## src/rtl/gauss_pattern_source.sv

```systemverilog
// gauss_pattern_source
// AXI4-Stream raster pattern transmitter. Emits frames of WIDTH x HEIGHT
// pixels in one of four deterministic patterns. tlast marks the last pixel
// of a line and tuser marks pixel (0,0). Backpressure on m_axis_tready is
// honoured.
//
// Ports:
//   clk, rst_ni        clock, asynchronous active-low reset
//   start_i            start request, sampled in IDLE only
//   stop_i             finish the current frame, then stop (sticky until DONE)
//   mode_i             0 ramp, 1 checkerboard, 2 impulse, 3 LFSR (latched at start)
//   frames_i           frames to send, 0 = continuous (latched at start)
//   busy_o             high while a run is in progress
//   done_o             one-cycle pulse at the end of a run
//   m_axis_*           registered AXI4-Stream master outputs
//
// State  | meaning
// IDLE   | waiting for start_i
// ACTIVE | presenting/transferring beats
// GAP    | tvalid low for GAP_CYCLES after a tlast transfer
// DONE   | one-cycle done_o pulse, back to IDLE
module gauss_pattern_source #(
    parameter int          WIDTH      = 640,
    parameter int          HEIGHT     = 512,
    parameter int          DATA_WIDTH = 8,
    parameter int          GAP_CYCLES = 0,
    parameter logic [15:0] LFSR_SEED  = 16'hACE1
) (
    input  logic                  clk,
    input  logic                  rst_ni,
    input  logic                  start_i,
    input  logic                  stop_i,
    input  logic [1:0]            mode_i,
    input  logic [7:0]            frames_i,
    output logic                  busy_o,
    output logic                  done_o,
    output logic [DATA_WIDTH-1:0] m_axis_tdata,
    output logic                  m_axis_tvalid,
    output logic                  m_axis_tlast,
    output logic                  m_axis_tuser,
    input  logic                  m_axis_tready
);
    localparam int XW = $clog2(WIDTH);
    localparam int YW = (HEIGHT > 1) ? $clog2(HEIGHT) : 1;
    localparam int GW = (GAP_CYCLES > 1) ? $clog2(GAP_CYCLES) : 1;

    typedef enum logic [1:0] {
        S_IDLE   = 2'd0,
        S_ACTIVE = 2'd1,
        S_GAP    = 2'd2,
        S_DONE   = 2'd3
    } state_t;

    state_t                r_state, w_state_nxt;
    logic [XW-1:0]         r_x, w_x_nxt;
    logic [YW-1:0]         r_y, w_y_nxt;
    logic [7:0]            r_frame_cnt, w_frame_nxt;
    logic [15:0]           r_lfsr, w_lfsr_nxt;
    logic [GW-1:0]         r_gap_cnt, w_gap_nxt;
    logic [1:0]            r_mode;
    logic [7:0]            r_frames;
    logic                  r_stop;
    logic [DATA_WIDTH-1:0] r_tdata;
    logic                  r_tvalid, w_tvalid_nxt;
    logic                  r_tlast, r_tuser, r_busy, r_done;

    logic                  w_load;
    logic                  w_start_acc;
    logic                  w_x_last, w_y_last, w_frame_end, w_last_frame;
    logic [DATA_WIDTH-1:0] w_pix;

    function automatic logic [DATA_WIDTH-1:0] f_pixel(
        input logic [XW-1:0]         x,
        input logic [YW-1:0]         y,
        input logic [1:0]            mode,
        input logic [DATA_WIDTH-1:0] lfsr_lo
    );
        logic [DATA_WIDTH-1:0] pix;
        case (mode)
            2'd0:    pix = DATA_WIDTH'(32'(x) + 32'(y));
            // 8x8 cells: bit 3 of each coordinate selects the cell parity
            2'd1:    pix = ((((32'(x) ^ 32'(y)) >> 3) & 32'd1) != 32'd0) ? '1 : '0;
            2'd2:    pix = (32'(x) == 32'(WIDTH / 2)) ? '1 : '0;
            default: pix = lfsr_lo;
        endcase
        return pix;
    endfunction

    assign w_start_acc  = (r_state == S_IDLE) && start_i;
    assign w_x_last     = (r_x == XW'(WIDTH - 1));
    assign w_y_last     = (r_y == YW'(HEIGHT - 1));
    assign w_frame_end  = w_x_last && w_y_last;
    assign w_last_frame = (r_frames != 8'd0) && ((r_frame_cnt + 8'd1) == r_frames);

    always_comb begin
        w_state_nxt  = r_state;
        w_x_nxt      = r_x;
        w_y_nxt      = r_y;
        w_frame_nxt  = r_frame_cnt;
        w_lfsr_nxt   = r_lfsr;
        w_gap_nxt    = r_gap_cnt;
        w_tvalid_nxt = r_tvalid;
        w_load       = 1'b0;
        case (r_state)
            S_IDLE: begin
                if (start_i) begin
                    w_state_nxt = S_ACTIVE;
                    w_x_nxt     = '0;
                    w_y_nxt     = '0;
                    w_frame_nxt = '0;
                    w_lfsr_nxt  = LFSR_SEED;
                end
            end
            S_ACTIVE: begin
                // First ACTIVE cycle after start: present pixel (0,0) from latched mode
                if (!r_tvalid) begin
                    w_load = 1'b1;
                end else if (m_axis_tready) begin
                    w_lfsr_nxt = {r_lfsr[14:0], r_lfsr[15] ^ r_lfsr[13] ^ r_lfsr[12] ^ r_lfsr[10]};
                    if (w_x_last) begin
                        w_x_nxt = '0;
                        if (w_y_last) begin
                            w_y_nxt     = '0;
                            w_frame_nxt = r_frame_cnt + 8'd1;
                        end else begin
                            w_y_nxt = r_y + YW'(1);
                        end
                    end else begin
                        w_x_nxt = r_x + XW'(1);
                    end
                    if (w_frame_end && (w_last_frame || r_stop)) begin
                        w_state_nxt  = S_DONE;
                        w_tvalid_nxt = 1'b0;
                    end else if (w_x_last && (GAP_CYCLES > 0)) begin
                        w_state_nxt  = S_GAP;
                        w_tvalid_nxt = 1'b0;
                        w_gap_nxt    = GW'(GAP_CYCLES - 1);
                    end else begin
                        w_load = 1'b1;
                    end
                end
            end
            S_GAP: begin
                if (r_gap_cnt == '0) begin
                    w_state_nxt = S_ACTIVE;
                    w_load      = 1'b1;
                end else begin
                    w_gap_nxt = r_gap_cnt - GW'(1);
                end
            end
            S_DONE: begin
                w_state_nxt = S_IDLE;
            end
            default: begin
                w_state_nxt = S_IDLE;
            end
        endcase
        if (w_load) begin
            w_tvalid_nxt = 1'b1;
        end
    end

    assign w_pix = f_pixel(w_x_nxt, w_y_nxt, r_mode, w_lfsr_nxt[DATA_WIDTH-1:0]);

    always_ff @(posedge clk or negedge rst_ni) begin
        if (!rst_ni) begin
            r_state     <= S_IDLE;
            r_x         <= '0;
            r_y         <= '0;
            r_frame_cnt <= '0;
            r_lfsr      <= LFSR_SEED;
            r_gap_cnt   <= '0;
            r_mode      <= '0;
            r_frames    <= '0;
            r_stop      <= 1'b0;
            r_tdata     <= '0;
            r_tvalid    <= 1'b0;
            r_tlast     <= 1'b0;
            r_tuser     <= 1'b0;
            r_busy      <= 1'b0;
            r_done      <= 1'b0;
        end else begin
            r_state     <= w_state_nxt;
            r_x         <= w_x_nxt;
            r_y         <= w_y_nxt;
            r_frame_cnt <= w_frame_nxt;
            r_lfsr      <= w_lfsr_nxt;
            r_gap_cnt   <= w_gap_nxt;
            if (w_start_acc) begin
                r_mode   <= mode_i;
                r_frames <= frames_i;
            end
            if (w_start_acc) begin
                r_stop <= 1'b0;
            end else if ((r_state != S_IDLE) && stop_i) begin
                r_stop <= 1'b1;
            end
            r_tvalid <= w_tvalid_nxt;
            if (w_load) begin
                r_tdata <= w_pix;
                r_tlast <= (w_x_nxt == XW'(WIDTH - 1));
                r_tuser <= (w_x_nxt == '0) && (w_y_nxt == '0);
            end
            r_busy <= (w_state_nxt != S_IDLE);
            r_done <= (w_state_nxt == S_DONE);
        end
    end

    assign m_axis_tdata  = r_tdata;
    assign m_axis_tvalid = r_tvalid;
    assign m_axis_tlast  = r_tlast;
    assign m_axis_tuser  = r_tuser;
    assign busy_o        = r_busy;
    assign done_o        = r_done;

endmodule

```

## config.mk

```make
export PLATFORM = ihp-sg13g2
export DESIGN_NAME = gauss_pattern_source
export DESIGN_NICKNAME = d
export VERILOG_FILES = /design/src/rtl/gauss_pattern_source.sv
export SDC_FILE = /design/constraint.sdc
export NUM_CORES = 1
export LEC_CHECK = 0
export BUFFER_PORTS_ARGS = -buffer_cell sg13g2_buf_4
export CELL_PAD_IN_SITES_DETAIL_PLACEMENT = 0
export CELL_PAD_IN_SITES_GLOBAL_PLACEMENT = 2
export CORE_MARGIN = 24
export CORE_UTILIZATION = 35
export DETAILED_ROUTE_END_ITERATION = 10
export GPL_ROUTABILITY_DRIVEN = 0
export PLACE_DENSITY_LB_ADDON = 0.15
export REMOVE_ABC_BUFFERS = 1
export SYNTH_ARGS = -nofsm -noshare
export SYNTH_HDL_FRONTEND = slang
export SYNTH_SLANG_ARGS = --single-unit
```

## constraint.sdc

```tcl
create_clock -name clk -period 2.8 [get_ports clk]
set_clock_uncertainty 0.15 [all_clocks]
set_input_delay 0 -clock clk [delete_from_list [all_inputs] [get_ports clk]]
set_output_delay 0 -clock clk [all_outputs]
set_load 0.005 [all_outputs]
```

==> results of run 1 <==
cell type report:
class / count / area [sq um] / area share
clock buffer: 17 / 749 / 0.0826
clock inverter: 13 / 70.8 / 0.00780
inverter: 34 / 185 / 0.0204
multi-input combinational: 373 / 3900 / 0.430
sequential: 67 / 3280 / 0.362
timing repair buffer: 77 / 882 / 0.0972
power by group through the flow:
stage / logic (mW) / registers (mW) / clock network, mW
2_1_floorplan: 0.276 / 1.49 / 0
3_3_place_gp: 0.436 / 1.50 / 0
3_5_place_dp: 0.431 / 1.50 / 0
4_1_cts: 0.446 / 1.49 / 1.26
5_1_grt: 0.492 / 1.50 / 1.30
6_report: 0.439 / 1.49 / 1.23
worst max-delay path, cell delays in order (launching register included):
cell and delay [ns]:
dfrbpq_1 0.25, nand3_1 0.33, nor3_2 0.21, buf_1 0.21, o21ai_1 0.10, a21o_1 0.19
nor4_1 0.20, a22oi_1 0.15, buf_1 0.16, and4_1 0.14, a221oi_1 0.10, mux2_1 0.13
registers in the layout, indices dropped and copies added (netlist names):
register	flops
m_axis_tdata	8
r_frame_cnt	8
r_y	9
m_axis_tuser	1
m_axis_tlast	1
r_mode	2
r_stop	1
r_frames	8
busy_o	1
done_o	1
r_lfsr	16
m_axis_tvalid	1
r_x	10
per-stage QoR:
step                std cells  utilization  setup slack [ns]
global placement          537        0.362             0.398
global route              581        0.410             0.175
floorplan                 474            -             0.549
finish                    581        0.410             0.390
CTS                       581        0.410             0.396
detailed placement        537        0.362             0.371
worst paths after layout:
check	from	to	slack (ns)
worst max-delay path	r_x[1]	m_axis_tdata[7]	0.39
worst min-delay path	frames_i[5]	r_frames[5]	0.09
worst max register to register	r_x[1]	m_axis_tdata[7]	0.39
worst min register to register	r_lfsr[11]	r_lfsr[12]	0.12
max in group asynchronous	rst_ni	r_frame_cnt[7]	1.58
min in group asynchronous	rst_ni	m_axis_tlast	0.14
synth_stat cells:
library cell  instances  area share
mux2_1               17       0.039
nor3_2                4      0.0082
a22oi_1              12       0.016
nor2b_2               1      0.0016
and3_2                2      0.0032
a21oi_1              22       0.025
nor2_2                2      0.0027
a21o_1               16       0.026
inv_1                34       0.023
nand2_2               1      0.0014
nor4_2                3      0.0082
and3_1                2      0.0032
dfrbpq_1             67        0.41
or4_1                 4      0.0073
or4_2                 1      0.0021
or2_1                 8      0.0092
nand3b_1              6      0.0096
nor3_1               19       0.022
o21ai_1              45       0.052
buf_4                 8       0.015
nor4_1               11       0.015
nand2_1              58       0.053
a21oi_2               1      0.0018
and4_1                9       0.016
nor2_1               31       0.028
buf_1                21       0.019
or3_1                 6      0.0096
nand3_1              25       0.029
a221oi_1             11       0.020
xor2_1                8       0.015
nand2b_2              2      0.0037
nand2b_1              7      0.0080
nand4_1              16       0.022
and2_1                8      0.0092
buf_8                 8       0.024
nor2b_1               3      0.0034
xnor2_1              12       0.022
buf_2                11       0.013
cell families (layout without fill, tap and decap cells):
logic type             after synthesis  after routing  share of synthesized area
AND/OR/NAND/NOR                    229            229                      0.276
XOR/XNOR                            20             20                     0.0366
buffers and inverters               82            141                     0.0936
flip-flops                          67             67                      0.414
multiplexers                        17             17                     0.0389
AO/OA/AOI/OAI                      107            107                      0.141
layer usage:
layer   global-route usage  routed length, microns
Metal2               0.151                    9070
Metal4            0.000113                     411
Metal3               0.100                    7730
Metal5                   0                       0
==> impl_metrics.csv, run 1 <==
group,metric,value,unit
layout,final_nets,585,
clock_network,cts_hold_buf,14,
placement,dp_hpwl,13.6,mm
pwr,power_frac_comb,0.139,
floorplanning,taps,0,
pwr,p_switching,662,uW
global_routing,grt_pass1_wl,27.2,mm
pwr,p_total,3.16,mW
clock_network,htreeDepth,4,
floorplanning,fp.dieW,198,microns
floorplanning,initial_core_util,0.358,
clock_network,cts_tree,"built",
clock_network,clockBufferDepth,2,
sta,fanout_violations,1,
global_routing,globalRouteOverflowTotal,0,
layout,fillers,1385,
sta,setup_violations,0,
hold_path,hp-class,"in -> reg",
sta,max-slew-margin-rel,0.862,
floorplanning,dieHeight,198,microns
global_routing,first_global_vias,4048,
routing,post-route-drc-count,0,
layout,syn2layout_area_growth,14.4,%
floorplanning,die_area,39400,sq um
routing,drt_iter0_markers,223,
logic_synthesis,syn-instance-count,522,
routing,ant_nets,0,
clock_network,postCtsResizedCells,0,
flow_run,drv_cap,0,
logic_synthesis,ys_types,38,
layout,layout_commonest_cell,"dfrbpq_1",
placement,place_area,8020,sq um
pwr,internal-power,2.50,mW
logic_synthesis,ys_seq_area_frac,0.414,
clock_network,postCtsSetupBuffers,0,
logic_synthesis,ys_ff_latch,67,
sta,worst_hold_slack,0.0902,ns
pwr,vdd_ir_drop_max,13.0,mV
sta,clock.fmax,0.415,GHz
pwr,p_per_area,349,nW/um^2
sta,finalCritPeriodShare,0.861,
clock_network,cts-root-buf,"buf_8",
sta,fin_crit,2.41,ns
layout,most-common-layout-cells,"dfrbpq_1, nand2_1, inv_1",
critical_path,critPathKind,"reg -> reg",
sta,tightestPinTransition,0.345,ns
critical_path,cp-start-kind,"flop",
clock_network,insertion_delay,0.30,ns
critical_path,required,2.83,ns
outcome,outcome,"finished with violations",
routing,wirelength,17.2,mm
layout,antenna_cells,0,
logic_synthesis,yosys_warnings,1,
sta,finalMaxSlewViolations,0,
critical_path,arrival,2.44,ns
pwr,clock_power_share,0.389,
clock_network,cts_buffers,17,
global_routing,antenna_found_initial,0,
sta,finalHoldViolations,0,
layout,final_area,9070,sq um
pwr,power_leakage,870,nW
hold_path,hold_depth,4,
global_routing,grt.total_usage,0.0615,
logic_synthesis,synth.avg_cell_area,15.2,sq um
clock_network,clk_pin_slew,0.03,ns
sta,fin_setup_tns,0,ns
floorplanning,rows,39,
critical_path,r2r_cells,11,
logic_synthesis,synth_area,7930,sq um
floorplanning,pin_count,28,
routing,wl_per_cell,29.6,microns
floorplanning,core_area,22100,sq um
placement,port_buffers,27,
critical_path,cp_max_fo,8,
global_routing,grt_max_degree,17,
routing,dr.pass1.iters,4,
clock_network,cts.sinks,67,
critical_path,end_kind,"flop",
sta,rsz0062_at_grt,"no",
pwr,switching_share,0.209,
routing,vias,3879,
pwr,seqPwrFrac,0.472,
outcome,violations,"fanout limit",
layout,drive_gt1_frac,0.105,
routing,viasPerCell,6.68,
No activity file was read; power rests on OpenSTA's default activity.
==> run 2, diff against run 1 <==
Settings changed: CELL_PAD_IN_SITES_GLOBAL_PLACEMENT 2 to 1.
==> impl_metrics.csv, run 2 (synthesis gave the netlist of run 1 again) <==
group,metric,value,unit
routing,wl_metal2,8.82,mm
layout,layout_commonest_cell,"dfrbpq_1",
floorplanning,initial_core_util,0.358,
placement,place_area,8030,sq um
routing,viasPerCell,6.74,
layout,final_nets,586,
pwr,clock_power_share,0.389,
floorplanning,dieHeight,198,microns
pwr,vdd_ir_drop_max,10.1,mV
sta,clock.fmax,0.411,GHz
routing,drt_iter0_markers,193,
layout,most-common-layout-cells,"dfrbpq_1, nand2_1, inv_1",
global_routing,grt_max_degree,17,
critical_path,end_kind,"flop",
critical_path,cp_max_fo,8,
layout,largest_reg_flops,16,
layout,multiInputGateArea,3900,sq um
floorplanning,taps,0,
clock_network,insertion_delay,0.30,ns
floorplanning,core_area,22100,sq um
layout,regArea,3280,sq um
global_routing,first_global_vias,3990,
global_routing,antenna_found_initial,0,
layout,antenna_cells,0,
sta,finalMaxSlewViolations,0,
critical_path,ff2ff_setup_slack,0.37,ns
sta,finalCritPeriodShare,0.868,
sta,fin_crit,2.43,ns
clock_network,clk_pin_slew,0.03,ns
sta,finalHoldViolations,0,
outcome,outcome,"finished with violations",
clock_network,clockBufferDepth,2,
pwr,power_leakage,876,nW
clock_network,cts_tree,"built",
floorplanning,fp.dieW,198,microns
critical_path,required,2.83,ns
flow_run,drv_cap,0,
pwr,p_per_area,349,nW/um^2
routing,vias,3924,
layout,instances_no_fill,582,
routing,post-route-drc-count,0,
routing,wl_metal4,627,microns
sta,fin_setup_tns,0,ns
layout,final_util,0.410,
critical_path,critPathKind,"reg -> reg",
pwr,power_frac_comb,0.139,
sta,rsz0062_at_grt,"no",
floorplanning,rows,39,
routing,dr.pass1.iters,4,
critical_path,arrival,2.46,ns
sta,tightestPinTransition,0.437,ns
layout,regMostFlops,"r_lfsr",
layout,fillers,1369,
pwr,p_switching,670,uW
placement,dp_hpwl,13.1,mm
critical_path,cp-start-kind,"flop",
sta,fanout_violations,1,
clock_network,cts.sinks,67,
clock_network,cts_buffers,17,
clock_network,cts-root-buf,"buf_8",
routing,wl_metal3,7.53,mm
layout,final_area,9080,sq um
pwr,seqPwrFrac,0.471,
global_routing,grt_pass1_wl,27.1,mm
placement,port_buffers,27,
routing,wl_per_cell,29.2,microns
routing,top_layer_used,"Metal5",
floorplanning,pin_count,28,
routing,ant_nets,0,
clock_network,cts_hold_buf,14,
floorplanning,die_area,39400,sq um
layout,reg.largest.list,"r_lfsr x16, r_x x10, r_y x9",
routing,wirelength,17.0,mm
global_routing,grt.total_usage,0.0607,
hold_path,hp-class,"in -> reg",
clock_network,htreeDepth,4,
clock_network,postCtsSetupBuffers,0,
global_routing,globalRouteOverflowTotal,0,
pwr,p_total,3.17,mW
pwr,switching_share,0.211,
layout,drive_gt1_frac,0.105,
sta,max-slew-margin-rel,0.826,
clock_network,postCtsResizedCells,0,
pwr,internal-power,2.50,mW
layout,syn2layout_area_growth,14.5,%
placement,place_inst,538,
outcome,violations,"fanout limit",
sta,setup_violations,0,
[run 2: area by class of cell]
class | count | share of cell area
inverters | 34 | 0.0204
clock buffers | 17 | 0.0825
multi-input cells | 373 | 0.430
flip-flops and latches | 67 | 0.362
repair buffers | 78 | 0.0979
clock inverters | 13 | 0.00779
[run 2: worst paths after layout]
| kind | start | endpoint | cells after the start |
|---|---|---|---|
| worst min-delay path | mode_i[0] | r_mode[0] | 4 |
| worst max register to register | r_frame_cnt[2] | m_axis_tdata[7] | 11 |
| max in group asynchronous | rst_ni | r_frames[7] | 5 |
| worst min register to register | r_lfsr[7] | r_lfsr[8] | 1 |
| worst max-delay path | r_frame_cnt[2] | m_axis_tdata[7] | 11 |
| min in group asynchronous | rst_ni | m_axis_tdata[5] | 2 |
[run 2: worst max-delay path, stage by stage (launching register included)]
cell and delay (ns):
dfrbpq_1 0.23, and4_1 0.21, buf_1 0.18, and3_2 0.23, o21ai_1 0.09, a221oi_1 0.23, nor2_1 0.07, or4_1 0.33
nand2_1 0.15, buf_1 0.18, a221oi_1 0.12, mux2_1 0.13
[run 2: layer usage]
metal	up-vias	GRT usage
Metal1	1993	-
Metal5	-	0
Metal2	1824	0.152
Metal4	5	0.000791
Metal3	102	0.0960
[run 2: power by group through the flow]
stage               clock network [mW]  registers (mW)  logic (mW)
finish                            1.23            1.49       0.442
global placement                     0            1.50       0.433
floorplan                            0            1.49       0.276
global route                      1.30            1.50       0.497
CTS                               1.26            1.49       0.448
detailed placement                   0            1.50       0.434
[run 2: metrics by stage]
stage	hold slack, ns	worst slack, ns
final	0.105	0.369
after global routing	0.0842	0.176
after CTS	0.0879	0.340
after detailed placement	0.0174	0.358
after global placement	0.0146	0.382
after floorplan	-0.0688	0.549
==> run 3, diff against run 2 <==
--- a/config.mk
+++ b/config.mk
@@ -11,4 +11,5 @@
 export CORE_MARGIN = 24
 export CORE_UTILIZATION = 35
+export CTS_CLUSTER_DIAMETER = 50
 export DETAILED_ROUTE_END_ITERATION = 10
 export GPL_ROUTABILITY_DRIVEN = 0
==> constraint.sdc (replaced) <==
create_clock -name clk -period 2.8 [get_ports clk]
set_clock_uncertainty 0.15 [all_clocks]
set_input_delay 0.14 -clock clk [delete_from_list [all_inputs] [get_ports clk]]
set_output_delay 0.14 -clock clk [all_outputs]
set_load 0.005 [all_outputs]
==> impl_metrics.csv, run 3 (synthesis gave the netlist of run 1 again) <==
group,metric,value,unit
global_routing,first_global_vias,3980,
sta,tightestPinTransition,0.381,ns
pwr,p_per_area,349,nW/um^2
sta,clock.fmax,0.416,GHz
sta,finalMaxSlewViolations,0,
placement,place_area,8030,sq um
critical_path,end_kind,"flop",
hold_path,hp-class,"reg -> reg",
global_routing,globalRouteOverflowTotal,0,
global_routing,antenna_found_initial,0,
layout,most-common-layout-cells,"dfrbpq_1, nand2_1, inv_1",
pwr,power_leakage,866,nW
critical_path,arrival,2.43,ns
critical_path,ff2ff_setup_slack,0.40,ns
critical_path,slowest_delay,0.33,ns
floorplanning,core_area,22100,sq um
layout,antenna_cells,0,
routing,wl_metal2,8.78,mm
outcome,violations,"fanout limit",
critical_path,cp_slowest_cell,"or4_1",
clock_network,insertion_delay,0.30,ns
placement,port_buffers,27,
layout,reg.largest.list,"r_lfsr x16, r_x x10, r_y x9",
critical_path,r2r_end,"m_axis_tdata[7]",
critical_path,critPathKind,"reg -> reg",
layout,final_util,0.409,
sta,fanout_violations,1,
critical_path,cp-start-kind,"flop",
critical_path,r2r_cells,11,
placement,dp_hpwl,12.9,mm
sta,rsz0062_at_grt,"no",
routing,viasPerCell,6.62,
sta,finalHoldViolations,0,
critical_path,worstReg2RegStart,"r_frame_cnt[1]",
layout,drive_gt1_frac,0.105,
critical_path,required,2.82,ns
outcome,outcome,"finished with violations",
critical_path,path_buf_inv,2,
floorplanning,rows,39,
routing,drt_iter0_markers,229,
hold_path,hold_depth,1,
layout,layout_commonest_cell,"dfrbpq_1",
clock_network,cts_buffers,17,
global_routing,grt_pass1_wl,26.6,mm
routing,dr.pass1.iters,4,
pwr,p_total,3.17,mW
floorplanning,taps,0,
clock_network,cts-root-buf,"buf_8",
routing,vias,3846,
floorplanning,die_area,39400,sq um
floorplanning,initial_core_util,0.358,
routing,post-route-drc-count,0,
clock_network,htreeDepth,4,
layout,regMostFlops,"r_lfsr",
critical_path,cp_max_fo,8,
critical_path,path_cells,"and4_1, buf_1, and3_2, o21ai_1, a221oi_1, nor2_1, or4_1, nand2_1, buf_1, a221oi_1, mux2_1",
layout,largest_reg_flops,16,
clock_network,clockBufferDepth,2,
clock_network,cts_tree,"built",
routing,wl_metal3,7.36,mm
sta,fin_crit,2.40,ns
routing,wl_per_cell,28.6,microns
critical_path,crit_family,"simple AND/OR/NAND/NOR gates",
sta,setup_violations,0,
pwr,vdd_ir_drop_max,3.35,mV
sta,finalCritPeriodShare,0.858,
sta,worst_hold_slack,0.123,ns
global_routing,grt_max_degree,17,
sta,fin_setup_tns,0,ns
clock_network,clk_pin_slew,0.03,ns
layout,final_nets,585,
sta,max-slew-margin-rel,0.848,
routing,wl_metal4,499,microns
layout,final_area,9060,sq um
clock_network,cts.sinks,67,
floorplanning,pin_count,28,
routing,ant_nets,0,
hold_path,hp-start,"r_lfsr[11]",
floorplanning,fp.dieW,198,microns
hold_path,whs_endpoint,"r_lfsr[12]",
global_routing,grt.total_usage,0.0595,
floorplanning,dieHeight,198,microns
routing,wirelength,16.6,mm
flow_run,drv_cap,0,
clock_network,postCtsResizedCells,0,
layout,syn2layout_area_growth,14.3,%
## run 3: cell types whose count changed in the layout (fill, tap and decap cells not counted), sizes merged
| cell | delta |
|---|---|
| dlygate4sd3 | -1 |
## run 3: stage by stage
step | std cells | setup WS (ns)
2_1_floorplan | 474 | 0.549
3_3_place_gp | 538 | 0.361
3_5_place_dp | 538 | 0.364
4_1_cts | 581 | 0.353
5_1_grt | 581 | 0.164
6_report | 581 | 0.398
## run 3: worst max-delay path by stage
stage                   startpoint         endpoint  cells after the start
finish              r_frame_cnt[1]  m_axis_tdata[7]                     11
global route        r_frame_cnt[1]  m_axis_tdata[5]                     11
CTS                 r_frame_cnt[1]  m_axis_tdata[7]                     11
detailed placement  r_frame_cnt[2]  m_axis_tdata[7]                     11
global placement    r_frame_cnt[2]  m_axis_tdata[7]                     11
floorplan                   busy_o  m_axis_tdata[7]                      9
## run 3: what timing repair did
item,CTS,global route
hold buffers,13,0
setup buffers,0,0
hold endpoints to repair,15,0
## run 3: power by group
part	switching [mW]	internal (mW)
sequential	0.0666	1.43
clock	0.363	0.867
combinational	0.237	0.204
## run 3: final cells by class
| type | instances | area [sq um] |
|---|---|---|
| multi-input cells | 373 | 3900 |
| repair buffers | 77 | 873 |
| clock buffers | 17 | 749 |
| fillers | 1402 | 13100 |
| clock inverters | 13 | 70.8 |
| flip-flops and latches | 67 | 3280 |
| inverters | 34 | 185 |
## run 3: metal layers
layer | vias to the layer above | global-route usage | share of wire
Metal3 | 73 | 0.0933 | 0.44
Metal5 | - | 0 | 0
Metal4 | 0 | 0.000339 | 0.030
Metal1 | 1986 | - | -
Metal2 | 1787 | 0.150 | 0.53
